**config.mk**
```make
export PLATFORM = ihp-sg13g2
export DESIGN_NAME = if_id_fetch_queue
export DESIGN_NICKNAME = d
export VERILOG_FILES = /design/src/rtl/if_id_fetch_queue_pkg.sv /design/src/rtl/if_id_fetch_queue_ptr.sv /design/src/rtl/if_id_fetch_queue.sv
export SDC_FILE = /design/constraint.sdc
export NUM_CORES = 1
export LEC_CHECK = 0
export ABC_AREA = 1
export BUFFER_PORTS_ARGS = -buffer_cell sg13g2_buf_4
export CAP_MARGIN = 40
export CORE_ASPECT_RATIO = 1.2
export CORE_MARGIN = 20
export CORE_UTILIZATION = 25
export CTS_CLUSTER_DIAMETER = 200
export DETAILED_ROUTE_END_ITERATION = 12
export MAX_ROUTING_LAYER = Metal4
export PLACE_DENSITY = 0.44
export SYNTH_ARGS = -nofsm -noshare
export SYNTH_HDL_FRONTEND = slang
export SYNTH_SLANG_ARGS = --single-unit
```
**constraint.sdc**
```tcl
create_clock -name clk -period 1.2 [get_ports clk]
set_input_delay 0.06 -clock clk [delete_from_list [all_inputs] [get_ports clk]]
set_output_delay 0.06 -clock clk [all_outputs]
set_load 0.03 [all_outputs]
```
**src/rtl/if_id_fetch_queue_pkg.sv**
```systemverilog
// Shared constants for the IF/ID fetch queue.
//   FQ_DATA_W     : width of the PC and instruction fields
//   FQ_NOP_INST   : instruction word presented to ID when the queue is empty
//   FETCH_Q_DEPTH : default number of queue entries
//   ptr_width()   : pointer width for a given power-of-two depth
package if_id_fetch_queue_pkg;

    localparam int unsigned FQ_DATA_W     = 32;
    localparam logic [FQ_DATA_W-1:0] FQ_NOP_INST = '0;
    localparam int unsigned FETCH_Q_DEPTH = 4;

    function automatic int unsigned ptr_width(input int unsigned depth);
        return $clog2(depth);
    endfunction

endpackage

```
**src/rtl/if_id_fetch_queue_ptr.sv**
```systemverilog
// Wrapping queue pointer.
// Ports:
//   clk  : rising-edge clock
//   rst  : asynchronous active-high reset (pointer -> 0)
//   clr  : synchronous clear, wins over inc
//   inc  : advance pointer by one, wrapping modulo 2**PTR_W
//   ptr  : current pointer value
module fetch_q_ptr #(
    parameter int unsigned PTR_W = 2
) (
    input  logic             clk,
    input  logic             rst,
    input  logic             clr,
    input  logic             inc,
    output logic [PTR_W-1:0] ptr
);

    logic [PTR_W-1:0] ptr_q;
    logic [PTR_W-1:0] ptr_d;

    always_comb begin
        ptr_d = ptr_q;
        if (clr) begin
            ptr_d = '0;
        end else if (inc) begin
            ptr_d = ptr_q + PTR_W'(1);
        end
    end

    always_ff @(posedge clk or posedge rst) begin
        if (rst) begin
            ptr_q <= '0;
        end else begin
            ptr_q <= ptr_d;
        end
    end

    assign ptr = ptr_q;

endmodule

```
**src/rtl/if_id_fetch_queue.sv**
```systemverilog
// IF/ID fetch queue: buffers {PC+4, Inst} pairs from the IF stage and hands
// them to ID in order over a valid/ready handshake. Replaces a plain IF/ID
// register while decoupling ID stalls from fetch.
// Ports:
//   clk, rst        : clock, asynchronous active-high reset
//   Branch_taken    : flush; queued entries and this cycle's fetch are discarded
//   if_valid/if_PC/if_Inst : fetched instruction from IF
//   freeze          : to IF, hold PC (high exactly when the queue is full)
//   id_ready        : ID accepts the head entry this cycle
//   id_valid/id_PC/id_Inst : head entry to ID (PC=0, Inst=NOP when empty)
//   count           : occupancy, 0..DEPTH
module if_id_fetch_queue
    import if_id_fetch_queue_pkg::*;
#(
    parameter int unsigned DEPTH  = FETCH_Q_DEPTH,
    parameter int unsigned PTR_W  = ptr_width(FETCH_Q_DEPTH),
    parameter int unsigned DATA_W = FQ_DATA_W
) (
    input  logic              clk,
    input  logic              rst,
    input  logic              Branch_taken,
    input  logic              if_valid,
    input  logic [DATA_W-1:0] if_PC,
    input  logic [DATA_W-1:0] if_Inst,
    output logic              freeze,
    input  logic              id_ready,
    output logic              id_valid,
    output logic [DATA_W-1:0] id_PC,
    output logic [DATA_W-1:0] id_Inst,
    output logic [PTR_W:0]    count
);

    localparam logic [PTR_W:0] FULL_CNT = (PTR_W+1)'(DEPTH);

    logic [DATA_W-1:0] pc_mem_q   [DEPTH];
    logic [DATA_W-1:0] inst_mem_q [DEPTH];

    logic [PTR_W-1:0] wr_ptr;
    logic [PTR_W-1:0] rd_ptr;
    logic [PTR_W:0]   count_q;
    logic [PTR_W:0]   count_d;

    logic full;
    logic empty;
    logic push;
    logic pop;

    assign full  = (count_q == FULL_CNT);
    assign empty = (count_q == '0);

    // A flush discards both transfers of its cycle.
    assign push = if_valid & ~full & ~Branch_taken;
    assign pop  = ~empty & id_ready & ~Branch_taken;

    fetch_q_ptr #(.PTR_W(PTR_W)) u_wr_ptr (
        .clk (clk),
        .rst (rst),
        .clr (Branch_taken),
        .inc (push),
        .ptr (wr_ptr)
    );

    fetch_q_ptr #(.PTR_W(PTR_W)) u_rd_ptr (
        .clk (clk),
        .rst (rst),
        .clr (Branch_taken),
        .inc (pop),
        .ptr (rd_ptr)
    );

    always_comb begin
        count_d = count_q;
        if (Branch_taken) begin
            count_d = '0;
        end else if (push && !pop) begin
            count_d = count_q + (PTR_W+1)'(1);
        end else if (pop && !push) begin
            count_d = count_q - (PTR_W+1)'(1);
        end
    end

    always_ff @(posedge clk or posedge rst) begin
        if (rst) begin
            count_q <= '0;
        end else begin
            count_q <= count_d;
        end
    end

    // Storage is never reset; empty-queue outputs are masked below instead.
    always_ff @(posedge clk) begin
        if (push) begin
            pc_mem_q[wr_ptr]   <= if_PC;
            inst_mem_q[wr_ptr] <= if_Inst;
        end
    end

    assign freeze   = full;
    assign id_valid = ~empty;
    assign id_PC    = empty ? '0 : pc_mem_q[rd_ptr];
    assign id_Inst  = empty ? DATA_W'(FQ_NOP_INST) : inst_mem_q[rd_ptr];
    assign count    = count_q;

endmodule

```
**ihp-sg13g2_excerpts/config.mk**
```make
# From ihp-sg13g2/config.mk (excerpt)
# The design's config.mk overrides what is set with ?=.
export DONT_USE_CELLS += \
sg13g2_lgcp_1 \
sg13g2_sighold \
sg13g2_slgcp_1 \
sg13g2_dfrbp_2
export IO_PLACER_V ?= Metal2
export IO_PLACER_H ?= Metal3
export MIN_ROUTING_LAYER    ?= Metal2
export MAX_ROUTING_LAYER    ?= Metal5
```
**ihp-sg13g2_excerpts/tech.lef**
```lef
# From ihp-sg13g2/lef/sg13g2_tech.lef (excerpt)
LAYER Metal2
  TYPE ROUTING ;
  DIRECTION VERTICAL ;
  PITCH 0.48 ;
  WIDTH 0.20 ;
END Metal2
LAYER Metal3
  TYPE ROUTING ;
  DIRECTION HORIZONTAL ;
  PITCH 0.42 ;
  WIDTH 0.20 ;
END Metal3
LAYER Metal4
  TYPE ROUTING ;
  DIRECTION VERTICAL ;
  PITCH 0.48 ;
  WIDTH 0.20 ;
END Metal4
LAYER Metal5
  TYPE ROUTING ;
  DIRECTION HORIZONTAL ;
  PITCH 0.42 ;
  WIDTH 0.20 ;
END Metal5
# From ihp-sg13g2/lef/sg13g2_stdcell.lef (excerpt)
SITE CoreSite
  CLASS CORE ;
  SIZE 0.48 BY 3.78 ;
END CoreSite
```
**ihp-sg13g2_excerpts/setRC.tcl**
```tcl
# From ihp-sg13g2/setRC.tcl (excerpt)
# Resistance in kohm and capacitance in pF, per um of wire. Final timing uses extracted values instead.
set_layer_rc -layer Metal2 -resistance 2.53519E-03 -capacitance 1.69121E-04
set_layer_rc -layer Metal3 -resistance 1.54329E-03 -capacitance 1.82832E-04
set_layer_rc -layer Metal4 -resistance 6.31424E-04 -capacitance 1.66454E-04
set_layer_rc -layer Metal5 -resistance 6.84051E-04 -capacitance 8.57431E-05
set_wire_rc -signal -resistance 2.07259E-03 -capacitance 1.73072E-04
set_wire_rc -clock -resistance 2.48603E-03 -capacitance 1.44812E-04
```
**ihp-sg13g2_excerpts/cells.lib**
```liberty
/* Excerpt of the cell library that the flow read, with its values unchanged. It holds, for a
   selection of cell families, the type with the most instances after synthesis of run 1. It also
   covers part of the worst setup path after layout of run 1. Some of that path's arcs have their
   delay table, with only the index points near the path's slews and loads. Where several tables fit
   an arc's edges, the slowest sets its delay; tables that set no delay on this path are left out.
   Further tables are examples, with their first few index points only. Everything else is left out.
   */
/* ihp-sg13g2/lib/sg13g2_stdcell_typ_1p20V_25C.lib */
library (sg13g2_stdcell_typ_1p20V_25C) {
  delay_model : table_lookup;
  capacitive_load_unit (1,pf);
  leakage_power_unit : "1pW";
  time_unit : "1ns";
  voltage_unit : "1V";
  nom_temperature : 25;
  nom_voltage : 1.2;
  operating_conditions (sg13g2_stdcell_typ_1p20V_25C) {
    process : 1;
    temperature : 25;
    voltage : 1.2;
  }
  lu_table_template (TIMING_DELAY_7x7ds1) {
    variable_1 : input_net_transition;
    variable_2 : total_output_net_capacitance;
  }
  power_lut_template (passive_POWER_7x1ds1) {
    variable_1 : input_transition_time;
  }
  cell (sg13g2_a21oi_1) {
    area : 9.072;
    pin (Y) {
      direction : "output";
      function : "!((A1*A2)+B1)";
      timing () {
        related_pin : "A1";
        timing_sense : negative_unate;
        timing_type : combinational;
        cell_rise (TIMING_DELAY_7x7ds1) {
          index_1 ("0.0186, 0.0966, 0.174");
          index_2 ("0.001, 0.0234");
          values ( \
            "0.0469102, 0.178703", \
            "0.0726478, 0.211162", \
            "0.0867366, 0.238452" \
          );
        }
      }
    }
    pin (A1) {
      direction : "input";
      capacitance : 0.00301392;
    }
    pin (A2) {
      direction : "input";
      capacitance : 0.00304949;
    }
    pin (B1) {
      direction : "input";
      capacitance : 0.00287829;
    }
  }
  cell (sg13g2_a21oi_2) {
    area : 14.5152;
    pin (Y) {
      direction : "output";
      function : "!((A1*A2)+B1)";
      timing () {
        related_pin : "A2";
        timing_sense : negative_unate;
        timing_type : combinational;
        cell_rise (TIMING_DELAY_7x7ds1) {
          index_1 ("0.0186, 0.0966");
          index_2 ("0.001, 0.0468, 0.078");
          values ( \
            "0.0509954, 0.185723, 0.276053", \
            "0.0785486, 0.218856, 0.309313" \
          );
        }
      }
    }
    pin (A1) {
      direction : "input";
      capacitance : 0.00581304;
    }
    pin (A2) {
      direction : "input";
      capacitance : 0.00608028;
    }
    pin (B1) {
      direction : "input";
      capacitance : 0.00564011;
    }
  }
  cell (sg13g2_buf_16) {
    area : 45.36;
    pin (X) {
      direction : "output";
      function : "A";
      timing () {
        related_pin : "A";
        timing_sense : positive_unate;
        timing_type : combinational;
        cell_fall (TIMING_DELAY_7x7ds1) {
          index_1 ("0.0186, 0.0966");
          index_2 ("0.001, 0.3744");
          values ( \
            "0.0631229, 0.12956", \
            "0.100157, 0.167888" \
          );
        }
      }
    }
    pin (A) {
      direction : "input";
      capacitance : 0.0170499;
    }
  }
  cell (sg13g2_buf_8) {
    area : 23.5872;
    pin (X) {
      direction : "output";
      function : "A";
      timing () {
        related_pin : "A";
        timing_sense : positive_unate;
        timing_type : combinational;
        cell_rise (TIMING_DELAY_7x7ds1) {
          index_1 ("0.0186, 0.0966");
          index_2 ("0.001, 0.1872");
          values ( \
            "0.0558704, 0.128711", \
            "0.0936785, 0.167695" \
          );
        }
      }
    }
    pin (A) {
      direction : "input";
      capacitance : 0.00856578;
    }
  }
  cell (sg13g2_dfrbpq_1) {
    area : 48.9888;
    cell_leakage_power : 510.516;
    pin (Q) {
      direction : "output";
      function : "IQ";
    }
    pin (CLK) {
      direction : "input";
      capacitance : 0.00276968;
      internal_power () {
        rise_power (passive_POWER_7x1ds1) {
          index_1 ("0.0186, 0.0966");
          values ( \
            "0.0110468, 0.0106605" \
          );
        }
      }
    }
    pin (D) {
      direction : "input";
      capacitance : 0.00141962;
    }
    pin (RESET_B) {
      direction : "input";
      capacitance : 0.00508666;
    }
    ff (IQ,IQN) {
      clear : "RESET_B'";
      clocked_on : "CLK";
      next_state : "D";
    }
  }
  cell (sg13g2_dfrbpq_2) {
    area : 50.8032;
    pin (Q) {
      direction : "output";
      function : "IQ";
      timing () {
        related_pin : "CLK";
        timing_sense : non_unate;
        timing_type : rising_edge;
        cell_rise (TIMING_DELAY_7x7ds1) {
          index_1 ("0.0186, 0.0966");
          index_2 ("0.001, 0.0468");
          values ( \
            "0.167479, 0.239245", \
            "0.205028, 0.276785" \
          );
        }
      }
    }
    pin (CLK) {
      direction : "input";
      capacitance : 0.00277906;
    }
    pin (D) {
      direction : "input";
      capacitance : 0.00142328;
    }
    pin (RESET_B) {
      direction : "input";
      capacitance : 0.00513072;
    }
    ff (IQ,IQN) {
      clear : "RESET_B'";
      clocked_on : "CLK";
      next_state : "D";
    }
  }
  cell (sg13g2_inv_1) {
    area : 5.4432;
    cell_leakage_power : 63.0032;
    pin (Y) {
      direction : "output";
      function : "!(A)";
    }
    pin (A) {
      direction : "input";
      capacitance : 0.00286745;
    }
  }
  cell (sg13g2_inv_4) {
    area : 10.8864;
    pin (Y) {
      direction : "output";
      function : "!(A)";
      timing () {
        related_pin : "A";
        timing_sense : negative_unate;
        timing_type : combinational;
        cell_fall (TIMING_DELAY_7x7ds1) {
          index_1 ("0.0186, 0.0966");
          index_2 ("0.001, 0.0936");
          values ( \
            "0.0162646, 0.0721143", \
            "0.0319803, 0.117677" \
          );
        }
      }
    }
    pin (A) {
      direction : "input";
      capacitance : 0.0112211;
    }
  }
  cell (sg13g2_nand2_1) {
    area : 7.2576;
    cell_leakage_power : 81.2456;
    pin (Y) {
      direction : "output";
      function : "!(A*B)";
    }
    pin (A) {
      direction : "input";
      capacitance : 0.00288593;
    }
    pin (B) {
      direction : "input";
      capacitance : 0.00297812;
    }
  }
  cell (sg13g2_o21ai_1) {
    area : 9.072;
    cell_leakage_power : 126.64;
    pin (Y) {
      direction : "output";
      function : "!((A1+A2)*B1)";
      timing () {
        related_pin : "B1";
        timing_sense : negative_unate;
        timing_type : combinational;
        when : "(!A1 * A2)";
        cell_fall (TIMING_DELAY_7x7ds1) {
          index_1 ("0.0186, 0.0966");
          index_2 ("0.001, 0.0234, 0.039");
          values ( \
            "0.0305325, 0.125421, 0.189685", \
            "0.0513187, 0.164905, 0.230136" \
          );
        }
      }
    }
    pin (A1) {
      direction : "input";
      capacitance : 0.00337155;
    }
    pin (A2) {
      direction : "input";
      capacitance : 0.0033406;
    }
    pin (B1) {
      direction : "input";
      capacitance : 0.00320963;
    }
  }
}
```
======== Use of the excerpt's cells after synthesis of run 1 ========
cells by type
  library cell      count  area of all instances (um^2)
  o21ai_1           322    2921.2
  nand2_1           269    1952.3
  dfrbpq_1          263    12884.1
  inv_1             140    762.0
  a21oi_1           130    1179.4
  buf_8             51     1202.9
  buf_16            3      136.1
  inv_4             1      10.9
  other types (12)  272    2402.3
  all cells         1451   23451.1

======== Worst setup path after layout of run 1, arc by arc ========
With extracted wires. A load is pins plus wire; the timer also models wire resistance, so a delay can differ from the table's value at that load.
launch
  path kind ............................... flip-flop to output port
  launch clock arrival .................... 0.2738 ns
arcs
  library cell  timing arc  transitions   input wire delay (ns)  slew at the input (ns)  fanout  output load (pF)  arc delay (ns)
  dfrbpq_2      CLK -> Q    rise -> rise  0.0000                 0.0243                  2       0.0255            0.2084
  inv_4         A -> Y      rise -> fall  0.0004                 0.0632                  2       0.0361            0.0525
  buf_16        A -> X      fall -> fall  0.0004                 0.0408                  8       0.1324            0.0955
  buf_16        A -> X      fall -> fall  0.0006                 0.0403                  7       0.1199            0.0918
  buf_16        A -> X      fall -> fall  0.0055                 0.0397                  7       0.0347            0.0791
  a21oi_1       A1 -> Y     fall -> rise  0.0004                 0.0229                  1       0.0078            0.0887
  o21ai_1       B1 -> Y     rise -> fall  0.0001                 0.0900                  1       0.0072            0.0804
  a21oi_2       A2 -> Y     fall -> rise  0.0000                 0.0626                  1       0.0152            0.1090
  buf_8         A -> X      rise -> rise  0.0003                 0.0875                  1       0.0350            0.1024
end of the path
  data arrival time ....................... 1.1902 ns
  data required time ...................... 1.1400 ns
  slack ................................... -0.0502 ns

==> results of run 1 <==
-- worst max-delay path: cells and delay by family, from the launching register on --
kind	cells	cell delay [ns]
buffers and inverters	5	0.42
AOI/OAI and AO/OA	3	0.28
DFF	1	0.21
-- routing by layer --
layer / part of all wire, % / up-vias / track usage, %
Metal1: - / 5914 / -
Metal2: 51 / 4638 / 12.1
Metal3: 49 / 24 / 9.94
Metal4: 0.14 / 0 / 0
Metal5: 0 / - / -
-- power groups by stage --
stage	Combinational [mW]	Sequential (mW)	Clock (mW)
2_1_floorplan	6.25	17.9	0
3_3_place_gp	10.5	18.2	0
3_5_place_dp	10.5	18.3	0
4_1_cts	12.9	18.2	8.98
5_1_grt	15.6	18.5	9.31
6_report	14.3	18.2	8.78
-- repair_timing --
item                       4_1_cts  5_1_grt
hold endpoints to repair        82        0
pin swaps                       57       66
resized for setup              199      170
setup buffers                    8       20
setup endpoints to repair       96      209
hold buffers                    34        0
-- layout make-up --
cell class | instances | area (µm²) | area share (%)
clock buffer | 49 | 2220 | 6.58
multi-input combinational | 937 | 8410 | 24.9
clock inverter | 1 | 5.44 | 0.0161
inverter | 141 | 789 | 2.34
tie | 256 | 1860 | 5.50
sequential | 263 | 12900 | 38.1
timing repair buffer | 415 | 7620 | 22.5
-- cell families (layout without fill, tap and decap cells) --
group                     Yosys count  in the layout  synth area share (%)
AOI/OAI and AO/OA                 452            452                  17.5
xor gates and xnor gates            1              1                0.0619
buffers and inverters             250            606                  10.8
DFF                               263            263                  54.9
other                               1            256                0.0309
and+or+nand+nor                   484            484                  16.6
-- path summary, 6_finish.rpt --
path | endpoint | start
setup / recovery | id_PC[2] | u_rd_ptr.ptr[0]$_DFFE_PP0P_
hold / removal | inst_mem_q[2][12]$_DFFE_PP_ | if_Inst[12]
setup reg to reg | count[2]$_DFFE_PP0P_ | count[1]$_DFFE_PP0P_
hold reg to reg | inst_mem_q[1][28]$_DFFE_PP_ | inst_mem_q[1][28]$_DFFE_PP_
max in group asynchronous | count[1]$_DFFE_PP0P_ | rst
min in group asynchronous | u_wr_ptr.ptr[0]$_DFFE_PP0P_ | rst
-- sequential cells by signal, summed over array words and instances (netlist names) --
signal and cells:
pc_mem_q 128, count 3, inst_mem_q 128, u_wr_ptr.ptr 2, u_rd_ptr.ptr 2
-- placed cells by master (no fill, tap or decap), types with 4 or more instances in the layout --
master	netlist	routed
nand2_1	269	269
buf_1	43	61
buf_16	3	87
dlygate4sd3_1	0	34
o21ai_1	322	322
buf_2	10	46
inv_1	140	138
nand3_1	72	72
a21oi_2	0	71
buf_8	51	116
buf_4	2	120
inv_4	1	4
nor2_1	5	4
nand2b_1	128	128
dfrbpq_1	263	261
tiehi	1	256
a21oi_1	130	59
==> impl_metrics.py, run 1 <==
metrics = {
    "pwr": {
        "p_comb_share_pct": 34.6,
        "total_leakage_power_nw": 3960,
        "p_seq_share_pct": 44.1,
        "internal-power_mw": 30.7,
        "swShare_pct": 25.6,
        "p_clk_share_pct": 21.3,
        "irDropWorstVdd_v": 0.0149,
        "total_power_mw": 41.2,
        "p_per_area_nw_per_um2": 1220,
        "p_switching_mw": 10.5,
    },
    "synth": {
        "synth_cells": 1451,
        "synthTopCellsByCount": "o21ai_1, nand2_1, dfrbpq_1",
        "synth_area_per_cell_um2": 16.2,
        "ys_seq_elements": 263,
        "synth_area_um2": 23500,
        "yosys.area.top_type": "dfrbpq_1",
        "synth.distinct_cells": 20,
        "yosys_warnings": 1,
        "synth_area_leaders": "dfrbpq_1, o21ai_1, nand2_1, buf_8, a21oi_1",
        "yosysTopAreaCellShare_pct": 54.9,
        "ys_seq_area_share_pct": 54.9,
        "synth_top_flop_cell": "dfrbpq_1",
        "yosysMostFrequentCell": "o21ai_1",
    },
    "clock_network": {
        "cts_sinks": 263,
        "cts_made_buffers": 42,
        "cts-root-buf": "buf_16",
        "cts_tree": "done",
        "clk-insertion-delay-late_ns": 0.28,
        "htreeDepth": 3,
        "clk_path_buf_depth": 3,
        "clkTransAtPathRegs_ns": 0.02,
    },
    "final_layout": {
        "fillCellCount": 5958,
        "instances_no_fill": 2062,
        "final_util_pct": 36.4,
        "area_growth_pct": 44.1,
        "drive_above_1_share_pct": 21.9,
        "design_area_um2": 33800,
        "num_antenna_cells": 0,
        "nets": 2125,
    },
    "timing": {
        "tns_ns": -0.633,
        "slew_violations": 0,
        "fmax_ghz": 0.800,
        "layout_setup_ws_ns": -0.0502,
        "fin_skew_ns": 0.00488,
        "min_period_over_period_pct": 104,
        "relSlewSlack_pct": 91.5,
        "whs_ns": 0.0419,
        "hold_viol": 0,
        "setup_violations": 44,
        "drv_fanout": 0,
        "rsz0062_at_grt": "true",
        "period_needed_ns": 1.25,
        "tightest_slew_ns": 0.213,
    },
    "route": {
        "vias": 10600,
        "vias_per_cell": 5.13,
        "dr.pass1.iters": 4,
        "dr_wl_metal3_um": 24700,
        "drtIter0Drc": 257,
        "wl_metal2_um": 25800,
        "drc_errors": 0,
        "dr_wl_metal4_um": 69,
        "final_antenna_net_count": 0,
        "wire_per_inst_um": 24.5,
        "drt-total-wl_um": 50600,
    },
    "global_route": {
        "grt_pass1_vias": 11500,
        "antenna_found_initial": 0,
        "grt_pass1_wl_um": 76900,
        "grt_max_degree": 9,
        "grt_overflow": 0,
        "grt_use_total_pct": 7.56,
    },
    "setup_path": {
        "slowest_stage": "dfrbpq_2",
        "r2r_slack_ns": -0.04,
        "path_cells": "inv_4 -> buf_16 -> buf_16 -> buf_16 -> a21oi_1 -> o21ai_1 -> a21oi_2 -> buf_8",
        "crit_path_start_kind": "register",
        "arrival_ns": 1.19,
        "cp-end-kind": "output port",
        "cpMostUsedCell": "buf_16",
        "critPathMaxFanout": 8,
        "worstSetupPathType": "reg -> out",
        "r2r_cells": 14,
        "critPathRequiredTime_ns": 1.14,
        "critical_path.max_stage_delay_ns": 0.21,
    },
    "status": {
        "violations": "setup timing",
        "status": "finished with violations",
    },
    "floorplan": {
        "start_util_pct": 25.2,
        "row_count": 88,
        "dieArea_um2": 120000,
        "pin_count": 138,
        "core_um2": 92900,
        "chipHeight_um": 376,
        "die_x_um": 320,
        "taps": 0,
    },
    "run": {
        "drv_cap": 0,
    },
    "placement": {
        "port-buffer-count": 137,
        "dp_slack_ns": -0.0888,
        "hpwl_um": 37900,
        "placed_cell_area_um2": 27900,
        "dpl.cell_count": 1951,
        "place_congestion": 0.630,
    },
    "worst_hold_path": {
        "min_path_cells": 3,
        "worstHoldPathType": "in -> reg",
    },
}
No activity file was read; power rests on OpenSTA's default activity.
==> run 2, diff against run 1 <==
--- a/config.mk
+++ b/config.mk
@@ -8,13 +8,15 @@
 export ABC_AREA = 1
 export BUFFER_PORTS_ARGS = -buffer_cell sg13g2_buf_4
 export CAP_MARGIN = 40
+export CELL_PAD_IN_SITES_DETAIL_PLACEMENT = 1
+export CELL_PAD_IN_SITES_GLOBAL_PLACEMENT = 1
 export CORE_ASPECT_RATIO = 1.2
 export CORE_MARGIN = 20
-export CORE_UTILIZATION = 25
+export CORE_UTILIZATION = 35
 export CTS_CLUSTER_DIAMETER = 200
 export DETAILED_ROUTE_END_ITERATION = 12
 export MAX_ROUTING_LAYER = Metal4
-export PLACE_DENSITY = 0.44
+export PLACE_DENSITY = 0.66
 export SYNTH_ARGS = -nofsm -noshare
 export SYNTH_HDL_FRONTEND = slang
 export SYNTH_SLANG_ARGS = --single-unit
==> run 2 against run 1 <==
Effect of this change: the run still ends with setup timing unresolved; clock-buffer cell count unchanged; final cell count down 0.82%; sequential cell count is the same; cell area grew 2.9%; wire length up 3.0%; clock skew rose by 0.0027 ns; first-iteration DRC count up 35%; core utilization up 16 points; maximum frequency up 1.0%; largest cell class unchanged; power rose by 1.1%; highest routed layer unchanged; global-route usage up 2.7 points; via count is 2.9% higher.
==> impl_metrics.py, run 2 (synthesis gave the netlist of run 1 again) <==
metrics = {
    "global_route": {
        "grt_pass1_vias": 11700,
        "grt_use_total_pct": 10.3,
        "grt_pass1_wl_um": 79200,
        "grt_overflow": 0,
        "antenna_found_initial": 0,
        "grt_max_degree": 9,
    },
    "timing": {
        "period_needed_ns": 1.24,
        "rsz0062_at_grt": "true",
        "setup_violations": 20,
        "tns_ns": -0.225,
        "hold_viol": 0,
        "relSlewSlack_pct": 88.4,
        "drv_fanout": 0,
        "tightest_slew_ns": 0.292,
        "slew_violations": 0,
        "min_period_over_period_pct": 103,
        "fmax_ghz": 0.808,
        "fin_skew_ns": 0.00756,
        "layout_setup_ws_ns": -0.0373,
    },
    "placement": {
        "port-buffer-count": 137,
        "placed_cell_area_um2": 27900,
        "place_congestion": 0.619,
        "hpwl_um": 38200,
        "dpl.cell_count": 1936,
    },
    "final_layout": {
        "fillCellCount": 4224,
        "regArea_um2": 12900,
        "num_antenna_cells": 0,
        "design_area_um2": 34800,
        "drive_above_1_share_pct": 25.0,
        "instances_no_fill": 2045,
        "nets": 2108,
        "area_growth_pct": 48.2,
        "multi_input_area_um2": 8640,
        "mostFrequentLayoutCells": "o21ai_1, nand2_1, dfrbpq_1",
        "final_common_cell": "o21ai_1",
    },
    "setup_path": {
        "cp-end-kind": "register",
        "setup.worst_path.start": "count[1]$_DFFE_PP0P_",
        "slowest_stage": "dfrbpq_2",
        "cpMostUsedCell": "nand2_2",
        "worstSetupPathType": "reg -> reg",
        "cp.buffers_inverters": 4,
        "crit_path_start_kind": "register",
        "r2r-start": "count[1]$_DFFE_PP0P_",
        "critPathTopFamily": "simple AND/OR/NAND/NOR gates",
        "critical_path.max_stage_delay_ns": 0.18,
        "arrival_ns": 1.38,
        "path_cells": "nor2_2 -> buf_2 -> nand2_2 -> buf_1 -> buf_2 -> nand2_2 -> inv_1 -> nand2_2 -> nand2_2 -> nand2_1 -> nand2_1 -> nand2_1 -> nor2b_1",
        "critPathMaxFanout": 4,
        "critPathRequiredTime_ns": 1.35,
    },
    "floorplan": {
        "row_count": 74,
        "start_util_pct": 35.6,
        "core_um2": 65900,
        "die_x_um": 276,
        "dieArea_um2": 89400,
        "pin_count": 138,
        "chipHeight_um": 324,
        "taps": 0,
    },
    "pwr": {
        "p_clk_share_pct": 21.0,
        "swShare_pct": 26.0,
        "p_comb_share_pct": 35.1,
        "total_leakage_power_nw": 2090,
        "p_seq_share_pct": 43.8,
        "p_per_area_nw_per_um2": 1200,
        "internal-power_mw": 30.8,
        "irDropWorstVdd_v": 0.0364,
        "p_switching_mw": 10.8,
    },
    "status": {
        "violations": "setup timing",
        "status": "finished with violations",
    },
    "clock_network": {
        "clk_path_buf_depth": 3,
        "clk-insertion-delay-late_ns": 0.27,
        "cts-root-buf": "buf_16",
        "clkTransAtPathRegs_ns": 0.02,
        "cts_sinks": 263,
        "htreeDepth": 3,
        "cts_tree": "done",
        "cts_made_buffers": 42,
    },
    "worst_hold_path": {
        "worstHoldPathType": "in -> reg",
        "worstHoldStart": "if_PC[28]",
    },
    "route": {
        "drc_errors": 0,
        "drt-total-wl_um": 52200,
        "final_antenna_net_count": 0,
        "vias_per_cell": 5.32,
        "drtIter0Drc": 347,
        "wire_per_inst_um": 25.5,
        "vias": 10900,
        "dr.pass1.iters": 4,
    },
    "run": {
        "drv_cap": 0,
    },
}
## run 2: worst paths after layout
path / slack [ns] / depth (start not counted) / end
worst max register to register: -0.04 / 13 / count[2]$_DFFE_PP0P_
max in group asynchronous: 0.93 / 2 / u_wr_ptr.ptr[0]$_DFFE_PP0P_
worst min-delay path: 0.03 / 3 / pc_mem_q[2][28]$_DFFE_PP_
min in group asynchronous: 0.25 / 2 / u_rd_ptr.ptr[1]$_DFFE_PP0P_
worst min register to register: 0.28 / 2 / pc_mem_q[2][20]$_DFFE_PP_
worst max-delay path: -0.04 / 13 / count[2]$_DFFE_PP0P_
## run 2: routing by layer
metal / up-vias / part of all wire, % / GRT usage (%) / wire length (µm)
Metal1: 5882 / - / - / -
Metal2: 4919 / 60 / 20.2 / 31100
Metal3: 80 / 39 / 10.5 / 20200
Metal4: 0 / 1.6 / 0.0728 / 834
Metal5: - / 0 / - / 0
## run 2: repair_timing
item,in CTS,in global routing
pin swaps,77,68
gates cloned,0,0
endpoints found under the hold margin,9,1
setup endpoints to repair,66,249
gates resized for setup,278,200
hold buffers,6,1
setup buffers,20,33
## run 2: power by group through the flow
| stage | Clock, mW | Combinational (mW) | Sequential (mW) |
|---|---|---|---|
| finish | 8.77 | 14.6 | 18.3 |
| global route | 9.23 | 15.8 | 18.5 |
| CTS | 8.88 | 13.5 | 18.3 |
| detailed placement | 0 | 10.5 | 18.3 |
| global placement | 0 | 10.2 | 18.2 |
| floorplan | 0 | 6.25 | 17.9 |
## run 2: layout make-up
type / instances / area share, %
flip-flops and latches: 263 / 37.1
multi-input cells: 937 / 24.9
repair buffers: 398 / 24.0
clock buffers: 49 / 6.40
tie cells: 256 / 5.35
inverters: 141 / 2.29
clock inverters: 1 / 0.0157
## run 2: stage by stage
stage	utilization (%)	setup WS [ns]	total power [mW]	hold WS [ns]
global route	52.7	-0.138	43.6	0.0146
global placement	42.3	0.0307	28.5	0.217
detailed placement	42.3	0.00536	28.8	0.223
floorplan	-	0.0375	24.2	0.119
CTS	49.3	-0.0656	40.7	0.00140
finish	52.7	-0.0373	41.7	0.0312
## run 2: worst min-delay path, delay by kind of cell
kind | cells | cell delay, ns
compound gates | 1 | 0.07
buf+inv | 2 | 0.13
